**src/rtl/alu_request_arbiter.sv**
```systemverilog
// Round-robin arbiter sharing one ALU between two valid/ready requesters.
// Optional error reporting on ops 12-15 and divide-by-zero: ALU_ARB_ERR_CHECK_EN.
module alu_request_arbiter #(
   parameter int ISSUE_CYCLES = 1
) (
   input  logic        clk,
   input  logic        rst,
   input  logic        req0_valid,
   output logic        req0_ready,
   input  logic [3:0]  req0_op,
   input  logic [15:0] req0_a,
   input  logic [15:0] req0_b,
   input  logic        req1_valid,
   output logic        req1_ready,
   input  logic [3:0]  req1_op,
   input  logic [15:0] req1_a,
   input  logic [15:0] req1_b,
   output logic [15:0] alu_instr,
   output logic [15:0] alu_a,
   output logic [15:0] alu_b,
   output logic        alu_en,
   input  logic [15:0] alu_result,
   output logic        rsp_valid,
   input  logic        rsp_ready,
   output logic        rsp_id,
   output logic [15:0] rsp_data,
   output logic        rsp_err
);

   localparam logic [1:0] S_IDLE = 2'd0;
   localparam logic [1:0] S_EXEC = 2'd1;
   localparam logic [1:0] S_RESP = 2'd2;

   localparam logic [3:0] LAST_CNT = 4'(ISSUE_CYCLES - 1);

   logic [1:0]  state_q, state_d;
   logic        last_q, last_d;
   logic [3:0]  op_q, op_d;
   logic [15:0] a_q, a_d;
   logic [15:0] b_q, b_d;
   logic        id_q, id_d;
   logic [3:0]  cnt_q, cnt_d;
   logic [15:0] data_q, data_d;
   logic        err_q, err_d;

   logic        idle;
   logic        win;
   logic        hs;
   logic [3:0]  sel_op;
   logic [15:0] sel_a;
   logic [15:0] sel_b;
   logic        bad_op;
   logic        div0;

   // Winner: sole valid requester, or the one not granted last on a tie
   always_comb begin
      win = req1_valid;
      if (req0_valid && req1_valid)
         win = ~last_q;
   end

   assign idle       = (state_q == S_IDLE);
   assign req0_ready = idle & req0_valid & ~win;
   assign req1_ready = idle & req1_valid & win;
   assign hs         = req0_ready | req1_ready;
   assign sel_op     = win ? req1_op : req0_op;
   assign sel_a      = win ? req1_a : req0_a;
   assign sel_b      = win ? req1_b : req0_b;

`ifdef ALU_ARB_ERR_CHECK_EN
   assign bad_op = (sel_op[3:2] == 2'b11);
   assign div0   = ((op_q == 4'd3) || (op_q == 4'd4)) && (b_q == 16'd0);
`else
   assign bad_op = 1'b0;
   assign div0   = 1'b0;
`endif

   // Next-state and datapath register updates for IDLE/EXEC/RESP
   always_comb begin
      state_d = state_q;
      last_d  = last_q;
      op_d    = op_q;
      a_d     = a_q;
      b_d     = b_q;
      id_d    = id_q;
      cnt_d   = cnt_q;
      data_d  = data_q;
      err_d   = err_q;
      case (state_q)
         S_IDLE: begin
            if (hs) begin
               op_d    = sel_op;
               a_d     = sel_a;
               b_d     = sel_b;
               id_d    = win;
               last_d  = win;
               cnt_d   = 4'd0;
               err_d   = 1'b0;
               state_d = S_EXEC;
               // Undefined ops bypass the ALU entirely
               if (bad_op) begin
                  data_d  = 16'd0;
                  err_d   = 1'b1;
                  state_d = S_RESP;
               end
            end
         end
         S_EXEC: begin
            cnt_d = cnt_q + 4'd1;
            if (cnt_q == LAST_CNT) begin
               data_d  = alu_result;
               err_d   = div0;
               state_d = S_RESP;
            end
         end
         S_RESP: begin
            if (rsp_ready)
               state_d = S_IDLE;
         end
         default: state_d = S_IDLE;
      endcase
   end

   // State registers; reset discards any in-flight op
   always_ff @(posedge clk or posedge rst) begin
      if (rst) begin
         state_q <= S_IDLE;
         last_q  <= 1'b1;
         op_q    <= 4'd0;
         a_q     <= 16'd0;
         b_q     <= 16'd0;
         id_q    <= 1'b0;
         cnt_q   <= 4'd0;
         data_q  <= 16'd0;
         err_q   <= 1'b0;
      end else begin
         state_q <= state_d;
         last_q  <= last_d;
         op_q    <= op_d;
         a_q     <= a_d;
         b_q     <= b_d;
         id_q    <= id_d;
         cnt_q   <= cnt_d;
         data_q  <= data_d;
         err_q   <= err_d;
      end
   end

   assign alu_en    = (state_q == S_EXEC);
   assign alu_instr = alu_en ? {12'h000, op_q} : 16'd0;
   assign alu_a     = alu_en ? a_q : 16'd0;
   assign alu_b     = alu_en ? b_q : 16'd0;
   assign rsp_valid = (state_q == S_RESP);
   assign rsp_id    = id_q;
   assign rsp_data  = data_q;
   assign rsp_err   = err_q;

endmodule

```
**config.mk**
```make
export PLATFORM = ihp-sg13g2
export DESIGN_NAME = alu_request_arbiter
export DESIGN_NICKNAME = d
export VERILOG_FILES = /design/src/rtl/alu_request_arbiter.sv
export SDC_FILE = /design/constraint.sdc
export NUM_CORES = 1
export LEC_CHECK = 0
export BUFFER_PORTS_ARGS = -buffer_cell sg13g2_buf_2
export CAP_MARGIN = 20
export CORE_AREA = 22 22 138 118
export CTS_CLUSTER_SIZE = 6
export DETAILED_ROUTE_END_ITERATION = 8
export DIE_AREA = 0 0 160 140
export PLACE_DENSITY = 0.86
export SLEW_MARGIN = 20
export SYNTH_ARGS = -nofsm -noshare
export SYNTH_HDL_FRONTEND = slang
export SYNTH_SLANG_ARGS = --single-unit
```
**constraint.sdc**
```tcl
create_clock -name clk -period 3.9 [get_ports clk]
set_input_delay 0.195 -clock clk [delete_from_list [all_inputs] [get_ports clk]]
set_output_delay 0.195 -clock clk [all_outputs]
set_load 0.02 [all_outputs]
```
==> results of run 1 <==
==> registers in the layout (all words and copies together) (netlist names) <==
register	cells
a_q	16
rsp_id	1
rsp_data	16
state_q	2
op_q	4
last_q	1
b_q	16
cnt_q	4
==> cell families (layout without fill, tap and decap cells) <==
| group | after synthesis | after routing | synth area share, % |
|---|---|---|---|
| buffers and inverters | 74 | 245 | 10.7 |
| and+or+nand+nor | 94 | 94 | 13.4 |
| other | 1 | 13 | 0.135 |
| xor gates and xnor gates | 1 | 1 | 0.269 |
| DFF | 60 | 60 | 54.5 |
| muxes | 16 | 16 | 5.62 |
| AOI/OAI and AO/OA | 83 | 83 | 15.3 |
==> worst max-delay path, stage by stage, from the launching register on <==
cell and delay [ns]:
dfrbpq_1 0.19, nand2b_1 0.22, buf_1 0.22, buf_1 0.18
buf_1 0.16, nor2_1 0.09, buf_2 0.12
==> per-stage QoR <==
step	hold WS [ns]	cells	power (mW)	setup WS [ns]	utilization, %
after floorplan	0.267	341	2.04	2.44	-
after global placement	0.284	491	2.35	2.49	61.6
after detailed placement	0.293	491	2.39	2.37	61.6
after CTS	0.0312	512	2.88	2.20	65.4
after global routing	0.0185	512	3.01	2.07	65.4
final	0.0420	512	2.86	2.21	65.4
==> layout make-up <==
type / count / share of cell area, %
Sequential cell: 60 / 41.1
Clock buffer: 17 / 5.48
Tie cell: 13 / 1.32
Multi-Input combinational cell: 194 / 26.1
Inverter: 38 / 2.97
Timing Repair Buffer: 186 / 22.7
Clock inverter: 4 / 0.305
==> per-layer routing <==
metal	GRT usage, %	part of all wire (%)	up-vias	routed length (um)
Metal1	-	-	1469	-
Metal2	21.4	56	1286	7690
Metal3	12.5	42	62	5800
Metal4	0.103	2.1	0	295
Metal5	0	0	-	0
==> power by group through the flow <==
stage / Sequential [mW] / Clock, mW / Combinational (mW)
finish: 1.32 / 0.485 / 1.06
detailed placement: 1.33 / 0 / 1.06
global route: 1.33 / 0.514 / 1.16
floorplan: 1.36 / 0 / 0.678
CTS: 1.32 / 0.490 / 1.07
global placement: 1.32 / 0 / 1.03
==> layout by cell type (no fill, tap or decap), types with 2 or more instances in the layout <==
cell	n
nand3_1	3
nor2_1	38
buf_8	16
and2_1	2
a22oi_1	36
a21o_1	2
nand2_1	42
inv_1	41
mux2_1	9
tielo	13
o21ai_1	7
buf_2	150
nand2b_1	4
a21oi_1	38
mux2_2	7
dfrbpq_1	60
buf_1	36
==> worst min path at each step <==
stage	cells after the start	to	slack, ns
global placement	1	last_q	0.28
global route	3	a_q[11]	0.02
finish	3	b_q[5]	0.04
detailed placement	2	a_q[11]	0.29
CTS	3	b_q[10]	0.03
floorplan	1	last_q	0.27
==> impl_metrics.toml, run 1 <==
[worst_hold_path]
hold_path.class = "in2reg"
hold_path.startpoint = "req0_b[5]"

[final_layout]
multi_input_area_um2 = 1870
fin_nets = 603
syn_to_final_growth_pct = 32.6
register_area_um2 = 2940
post-route-cell-area_um2 = 7150
drive_gt1_share_pct = 34.8
antenna_cells = 0
filler_cell_count = 555

[setup_path]
startpoint_of_the_worst_register_to_register_path = "last_q"
critical_path.startpoint = "state_q[1]"
worst_ep_arrival_time_ns = 1.49
crit_path_end_kind = "output pin"
worst-setup-path-type = "reg2out"
crit_end = "alu_b[4]"
critical_path.reg2reg.endpoint = "a_q[0]"
reg2reg_slack_ns = 2.38
crit_path_max_fanout = 8
critPathRequiredTime_ns = 3.70
cp-start-kind = "flip-flop"
rr_worst_depth = 8

[clocking]
clkSinkCount = 60
cts_root_buf = "buf_4"
clockBufferDepth = 2
cts_hold_buf = 0
cts_tree = "done"
cts_repair_resize_count = 0
tritoncts.num_buffers = 17
cts_setup_buffers = 0
clock_pin_slew_worst_setup_and_hold_paths_ns = 0.03
cts.htree.levels = 4
worstSkewPairLatency_ns = 0.32

[floorplan]
inserted_tap_cell_count = 0
dieArea_um2 = 22400
die_height_um = 140
design.portCount = 163
rows = 25
design.core.area_um2 = 10900
chipWidth_um = 160
start_util_pct = 49.3

[timing]
final.min_clock_period_ns = 1.69
final-hold-violation-count = 0
rsz0062_at_grt = "false"
fanout_violations = 1
relSlewSlack_pct = 90.4
fmaxAchievable_mhz = 592
setup-violations-final = 0
final-max-slew-violation-count = 0
timing.setup.tns_ns = 0
worst_pin_slew_ns = 0.241
worst_clock_skew_ns = 0.00232
finalCritPeriodShare_pct = 43.3

[routing]
drt_iter0_drc = 159
detail_route.wl_per_cell_um = 26.9
dr_total_vias = 2817
drt-total-wl_um = 13800
detail_route.vias_per_cell = 5.50
drt_drc_violations_left = 0
antenna_violating_nets_post_route = 0
drtPass1Iterations = 4

[place]
finalWeightedCongestion = 0.585
numPortBuffers = 149
place.detailed.hpwl_um = 11400
detailed_place.area_um2 = 6740

[power_and_ir_drop]
cell_internal_pwr_mw = 1.99
power_frac_comb_pct = 37.0
power.share.sequential_pct = 46.1
leakagePower_nw = 289
power_frac_clock_pct = 16.9
peakVddDrop_v = 0.00426
switching_share_pct = 30.5
p_switching_mw = 0.874
power_density_nw_per_um2 = 400

[synth]
netlist.top_cell.by_area = "dfrbpq_1"
netlist_top_cells_count = "dfrbpq_1 (60), nand2_1 (42), a21oi_1 (38), nor2_1 (38), inv_1 (37)"
ys_seq_elements = 60
synth_ff_type = "dfrbpq_1"
synth_top_area_share_pct = 54.5
syn_area_um2 = 5390
seq_area_frac_synth_pct = 54.5
yosys-top-cells-area = "dfrbpq_1 (55%), a22oi_1 (7.2%), a21oi_1 (6.4%)"
average_footprint_of_a_synthesized_cell_um2 = 16.4
synth.yosys.warnings = 1
postSynthCellCount = 329
synthMostInstantiatedCell = "dfrbpq_1"
netlist-cell-type-count = 26

[global_route]
overflow_left_after_global_routing = 0
antenna_violations_before_repair = 0
grt_max_degree = 17
grt_pass1_vias = 2985
grt_pass1_wl_um = 20400
grt_use_total_pct = 8.22

[outcome]
run_status = "finished with violations"
failed_checks = "fanout limit"

[job]
max-cap-violations = 0
(Power assumes the default switching activity.)
==> run 2: changes to the inputs <==
--- a/config.mk
+++ b/config.mk
@@ -7,11 +7,11 @@
 export LEC_CHECK = 0
 export BUFFER_PORTS_ARGS = -buffer_cell sg13g2_buf_2
 export CAP_MARGIN = 20
-export CORE_AREA = 22 22 138 118
+export CORE_AREA = 22 22 149 127
 export CTS_CLUSTER_SIZE = 6
 export DETAILED_ROUTE_END_ITERATION = 8
-export DIE_AREA = 0 0 160 140
-export PLACE_DENSITY = 0.86
+export DIE_AREA = 0 0 171 149
+export PLACE_DENSITY = 0.77
 export SLEW_MARGIN = 20
 export SYNTH_ARGS = -nofsm -noshare
 export SYNTH_HDL_FRONTEND = slang
==> constraint.sdc (replaced) <==
create_clock -name clk -period 1.5 [get_ports clk]
set_input_delay 0.075 -clock clk [delete_from_list [all_inputs] [get_ports clk]]
set_output_delay 0.075 -clock clk [all_outputs]
set_load 0.02 [all_outputs]
==> impl_metrics.toml, run 2 (same netlist as run 1, synthesis figures left out) <==
[routing]
drt-total-wl_um = 16000
dr_total_vias = 3162
drt_drc_violations_left = 0
metal4RoutedLength_um = 444
drt_iter0_drc = 160
drtPass1Iterations = 4
detail_route.wl_per_cell_um = 26.1
wl_metal2_um = 8900
antenna_violating_nets_post_route = 0
detail_route.vias_per_cell = 5.17
metal3_wl_um = 6630

[job]
max-cap-violations = 0

[final_layout]
drive_gt1_share_pct = 32.0
syn_to_final_growth_pct = 62.4
register_area_um2 = 2940
fin_nets = 703
antenna_cells = 0
utilization_pct = 67.7
multi_input_area_um2 = 1880
filler_cell_count = 626
commonest_non_fill_non_tap_cells_in_the_layout = "buf_2 (161), dlygate4sd3_1 (91), dfrbpq_1 (60), inv_1 (41), nand2_1 (40)"
layout.cells.most_common = "buf_2"

[clocking]
worstSkewPairLatency_ns = 0.33
clkSinkCount = 60
tritoncts.num_buffers = 17
clock_pin_slew_worst_setup_and_hold_paths_ns = 0.03
clockBufferDepth = 2
cts_root_buf = "buf_4"
cts.htree.levels = 4
cts_tree = "done"

[floorplan]
rows = 27
start_util_pct = 41.7
design.core.area_um2 = 12900
inserted_tap_cell_count = 0
chipWidth_um = 171
design.portCount = 163
dieArea_um2 = 25500
die_height_um = 149

[timing]
worst_clock_skew_ns = 0.00310
relSlewSlack_pct = 90.3
worst_pin_slew_ns = 0.244
fmaxAchievable_mhz = 710
timing.setup.tns_ns = 0
final-hold-violation-count = 0
final-max-slew-violation-count = 0
fin_ws_ns = 0.0920
setup-violations-final = 0
final.min_clock_period_ns = 1.41
finalCritPeriodShare_pct = 93.9
fanout_violations = 1
rsz0062_at_grt = "false"
final.hold.worst_slack_ns = 0.123

[place]
place.detailed.hpwl_um = 11800
numPortBuffers = 149
finalWeightedCongestion = 0.588
detailedPlace.worstSlack_ns = 0.375

[global_route]
grt_pass1_vias = 3390
grt_use_total_pct = 8.44
grt_use_metal4_pct = 0.360
grt_max_degree = 17
grt_pass1_wl_um = 23800
grt_util_metal2_pct = 21.6
grt_util_metal3_pct = 12.9
overflow_left_after_global_routing = 0
busiest_layer = "Metal2"
antenna_violations_before_repair = 0

[power_and_ir_drop]
post-layout-total-power_mw = 8.37
power_density_nw_per_um2 = 955
peakVddDrop_v = 0.0189
leakagePower_nw = 342

[setup_path]
crit_path_max_fanout = 7
worst_ep_arrival_time_ns = 1.62
critPathRequiredTime_ns = 1.71
crit_path_end_kind = "flip-flop"
cp-start-kind = "flip-flop"
worst-setup-path-type = "reg2reg"

[outcome]
failed_checks = "fanout limit"
run_status = "finished with violations"

[worst_hold_path]
hold_path.class = "in2async"
==> run 2: cell types whose count changed in the layout (fill, tap and decap cells not counted), sizes merged <==
cell	previous run	this run
dlygate4sd3	0	91
buf	203	212
==> run 2: worst paths after layout <==
kind / slack [ns] / from / depth (start not counted) / endpoint
setup / recovery: 0.09 / state_q[1] / 7 / b_q[0]
hold / removal: 0.12 / rst / 2 / a_q[2]
setup reg to reg: 0.09 / state_q[1] / 7 / b_q[0]
hold reg to reg: 0.32 / rsp_data[0] / 1 / rsp_data[0]
max in group asynchronous: 1.01 / rst / 4 / a_q[3]
min in group clk: 0.18 / req1_valid / 4 / cnt_q[0]
==> run 2: timing repair <==
action,4_1_cts,5_1_grt
endpoints found under the setup margin,0,45
hold buffers,91,0
resized for setup,0,11
hold endpoints to repair,54,0
setup buffers,0,1
==> run 2: layout make-up <==
cell class / instances / area share, %
clock inverter: 4 / 0.249
clock buffer: 17 / 4.47
inverter: 38 / 2.42
sequential: 60 / 33.6
multi-input combinational: 194 / 21.4
timing repair buffer: 286 / 36.8
tie: 13 / 1.08
==> run 2: per-stage QoR <==
| step | instances | area (um^2) |
|---|---|---|
| floorplan | 341 | 5480 |
| global placement | 499 | 6820 |
| detailed placement | 499 | 6820 |
| CTS | 611 | 8720 |
| global route | 612 | 8760 |
| finish | 612 | 8760 |
==> run 2: critical path, stage by stage (launching register included) <==
cell and delay (ns):
dfrbpq_1 0.19, nor2_2 0.11, nand2_2 0.15, buf_4 0.13
buf_1 0.13, a21oi_1 0.12, a22oi_1 0.07, dlygate4sd3_1 0.39
==> run 2: power by group <==
| part | internal, mW | switching, mW | total, mW |
|---|---|---|---|
| Clock | 0.809 | 0.450 | 1.26 |
| Combinational | 1.90 | 1.77 | 3.66 |
| Sequential | 3.24 | 0.205 | 3.44 |
==> run 2: routing by layer <==
metal   share of wire, %  up-vias
Metal5                 0        -
Metal4               2.8        0
Metal3                41       64
Metal2                56     1423
Metal1                 -     1675
==> run 3: changes to the inputs <==
--- a/config.mk
+++ b/config.mk
@@ -11,6 +11,7 @@
 export CTS_CLUSTER_SIZE = 6
 export DETAILED_ROUTE_END_ITERATION = 8
 export DIE_AREA = 0 0 171 149
+export GPL_TIMING_DRIVEN = 0
 export PLACE_DENSITY = 0.77
 export SLEW_MARGIN = 20
 export SYNTH_ARGS = -nofsm -noshare
==> impl_metrics.toml, run 3 (same netlist as run 1, synthesis figures left out) <==
[routing]
drt-total-wl_um = 18100
drtPass1Iterations = 4
detail_route.wl_per_cell_um = 28.6
detail_route.vias_per_cell = 5.35
antenna_violating_nets_post_route = 0
drt_drc_violations_left = 0
dr_total_vias = 3385
drt_iter0_drc = 245

[floorplan]
dieArea_um2 = 25500
inserted_tap_cell_count = 0
design.core.area_um2 = 12900
chipWidth_um = 171
die_height_um = 149
rows = 27
design.portCount = 163
start_util_pct = 41.7

[outcome]
failed_checks = "fanout limit"
run_status = "finished with violations"

[power_and_ir_drop]
power_frac_comb_pct = 41.7
post-layout-total-power_mw = 8.06
power_frac_clock_pct = 15.8
cell_internal_pwr_mw = 5.57
switching_share_pct = 30.9
power_density_nw_per_um2 = 900
peakVddDrop_v = 0.0300
p_switching_mw = 2.49
leakagePower_nw = 335
power.share.sequential_pct = 42.6

[clocking]
clock_pin_slew_worst_setup_and_hold_paths_ns = 0.03
cts_root_buf = "buf_4"
cts_tree = "done"
clkSinkCount = 60
worstSkewPairLatency_ns = 0.33
cts_setup_buffers = 0
clockBufferDepth = 2
cts.htree.levels = 4
tritoncts.num_buffers = 17

[global_route]
antenna_violations_before_repair = 0
overflow_left_after_global_routing = 0
grt_pass1_wl_um = 26700
grt_use_total_pct = 9.67
grt_pass1_vias = 3648
grt_max_degree = 17

[timing]
finalCritPeriodShare_pct = 92.2
final-max-slew-violation-count = 0
final-hold-violation-count = 0
worst_pin_slew_ns = 0.258
fmaxAchievable_mhz = 723
final.min_clock_period_ns = 1.38
worst_clock_skew_ns = 0.00328
relSlewSlack_pct = 89.7
setup-violations-final = 0
fin_ws_ns = 0.118
fanout_violations = 1
rsz0062_at_grt = "false"

[setup_path]
crit_path_end_kind = "flip-flop"
reg2reg_slack_ns = 0.13
cp-start-kind = "primary input"
worst-setup-path-type = "in2reg"
cp_num_cells = 8
cells_along_the_critical_path = "dlygate4sd3_1, buf_2, or2_1, nand2_1, buf_1, buf_1, a22oi_1, dlygate4sd3_1"
startpoint_of_the_worst_register_to_register_path = "state_q[1]"
cp_top_family = "buffers and inverters"
rr_worst_depth = 8
critical-path-slowest-cell = "dlygate4sd3_1"
critical_path.startpoint = "req0_valid"
critPathRequiredTime_ns = 1.71
slowest_delay_ns = 0.41
crit_path_max_fanout = 8
path_buf_inv = 5
worst_ep_arrival_time_ns = 1.60

[place]
place.detailed.hpwl_um = 13000
detailedPlace.worstSlack_ns = 0.113
numPortBuffers = 149
detailed_place.area_um2 = 7060
finalWeightedCongestion = 0.592

[worst_hold_path]
number_of_stages_on_the_worst_hold_path = 4
hold_path.class = "in2reg"
hold_path.startpoint = "req1_valid"

[final_layout]
fin_nets = 724
commonest_non_fill_non_tap_cells_in_the_layout = "buf_2 (159), dlygate4sd3_1 (91), dfrbpq_1 (60), buf_1 (50), nand2_1 (42)"
post-route-cell-area_um2 = 8960
syn_to_final_growth_pct = 66.2
layout.cells.most_common = "buf_2"
antenna_cells = 0
drive_gt1_share_pct = 30.6

[job]
max-cap-violations = 0
run 3: what timing repair did:
action | in CTS | in global routing
gates resized for setup | 0 | 2
endpoints found under the setup margin | 0 | 5
hold buffers | 91 | 0
endpoints found under the hold margin | 54 | 0
run 3: per-layer routing:
| metal | part of all wire (%) | up-vias | wire length (um) | GRT usage (%) |
|---|---|---|---|---|
| Metal4 | 4.8 | 0 | 866 | 1.26 |
| Metal5 | 0 | - | 0 | 0 |
| Metal1 | - | 1720 | - | - |
| Metal2 | 54 | 1560 | 9720 | 24.3 |
| Metal3 | 41 | 105 | 7500 | 14.5 |
run 3: path summary, 6_finish.rpt:
kind | end
max in group asynchronous | cnt_q[1]
max | op_q[3]
min in group asynchronous | a_q[5]
min | cnt_q[0]
max reg2reg | a_q[5]
min reg2reg | a_q[9]
run 3: layout make-up:
cell class                 count  area (um^2)
buffer                        36          367
clock buffer                  17          392
clock inverter                 4         21.8
fill                         602         3970
inverter                      38          212
multi-input combinational    194         1870
sequential                    60         2940
tie                           13         94.3
timing repair buffer         271         3070
run 3: power groups by stage:
| stage | combinational [mW] | sequential, mW | clock (mW) |
|---|---|---|---|
| after detailed placement | 3.07 | 3.44 | 0 |
| after global placement | 2.88 | 3.44 | 0 |
| after floorplan | 1.76 | 3.54 | 0 |
| after global routing | 3.65 | 3.48 | 1.35 |
| final | 3.36 | 3.43 | 1.27 |
| after CTS | 3.33 | 3.43 | 1.29 |
run 3: metrics by stage:
| stage | util [%] | instances | setup TNS, ns | hold slack (ns) |
|---|---|---|---|---|
| after floorplan | - | 341 | 0 | 0.174 |
| after global placement | 52.8 | 490 | -17.43 | 0.245 |
| after detailed placement | 54.6 | 521 | 0 | 0.246 |
| after CTS | 69.2 | 633 | 0 | 0.155 |
| after global routing | 69.3 | 633 | 0 | 0.172 |
| final | 69.3 | 633 | 0 | 0.170 |
run 3: worst reg2reg max path: cells and delay by family (launching register included):
kind | cells | stage delay, ns
buffers and inverters | 4 | 0.71
and+or+nand+nor | 2 | 0.19
DFF | 1 | 0.20
AOI/OAI and AO/OA | 2 | 0.15
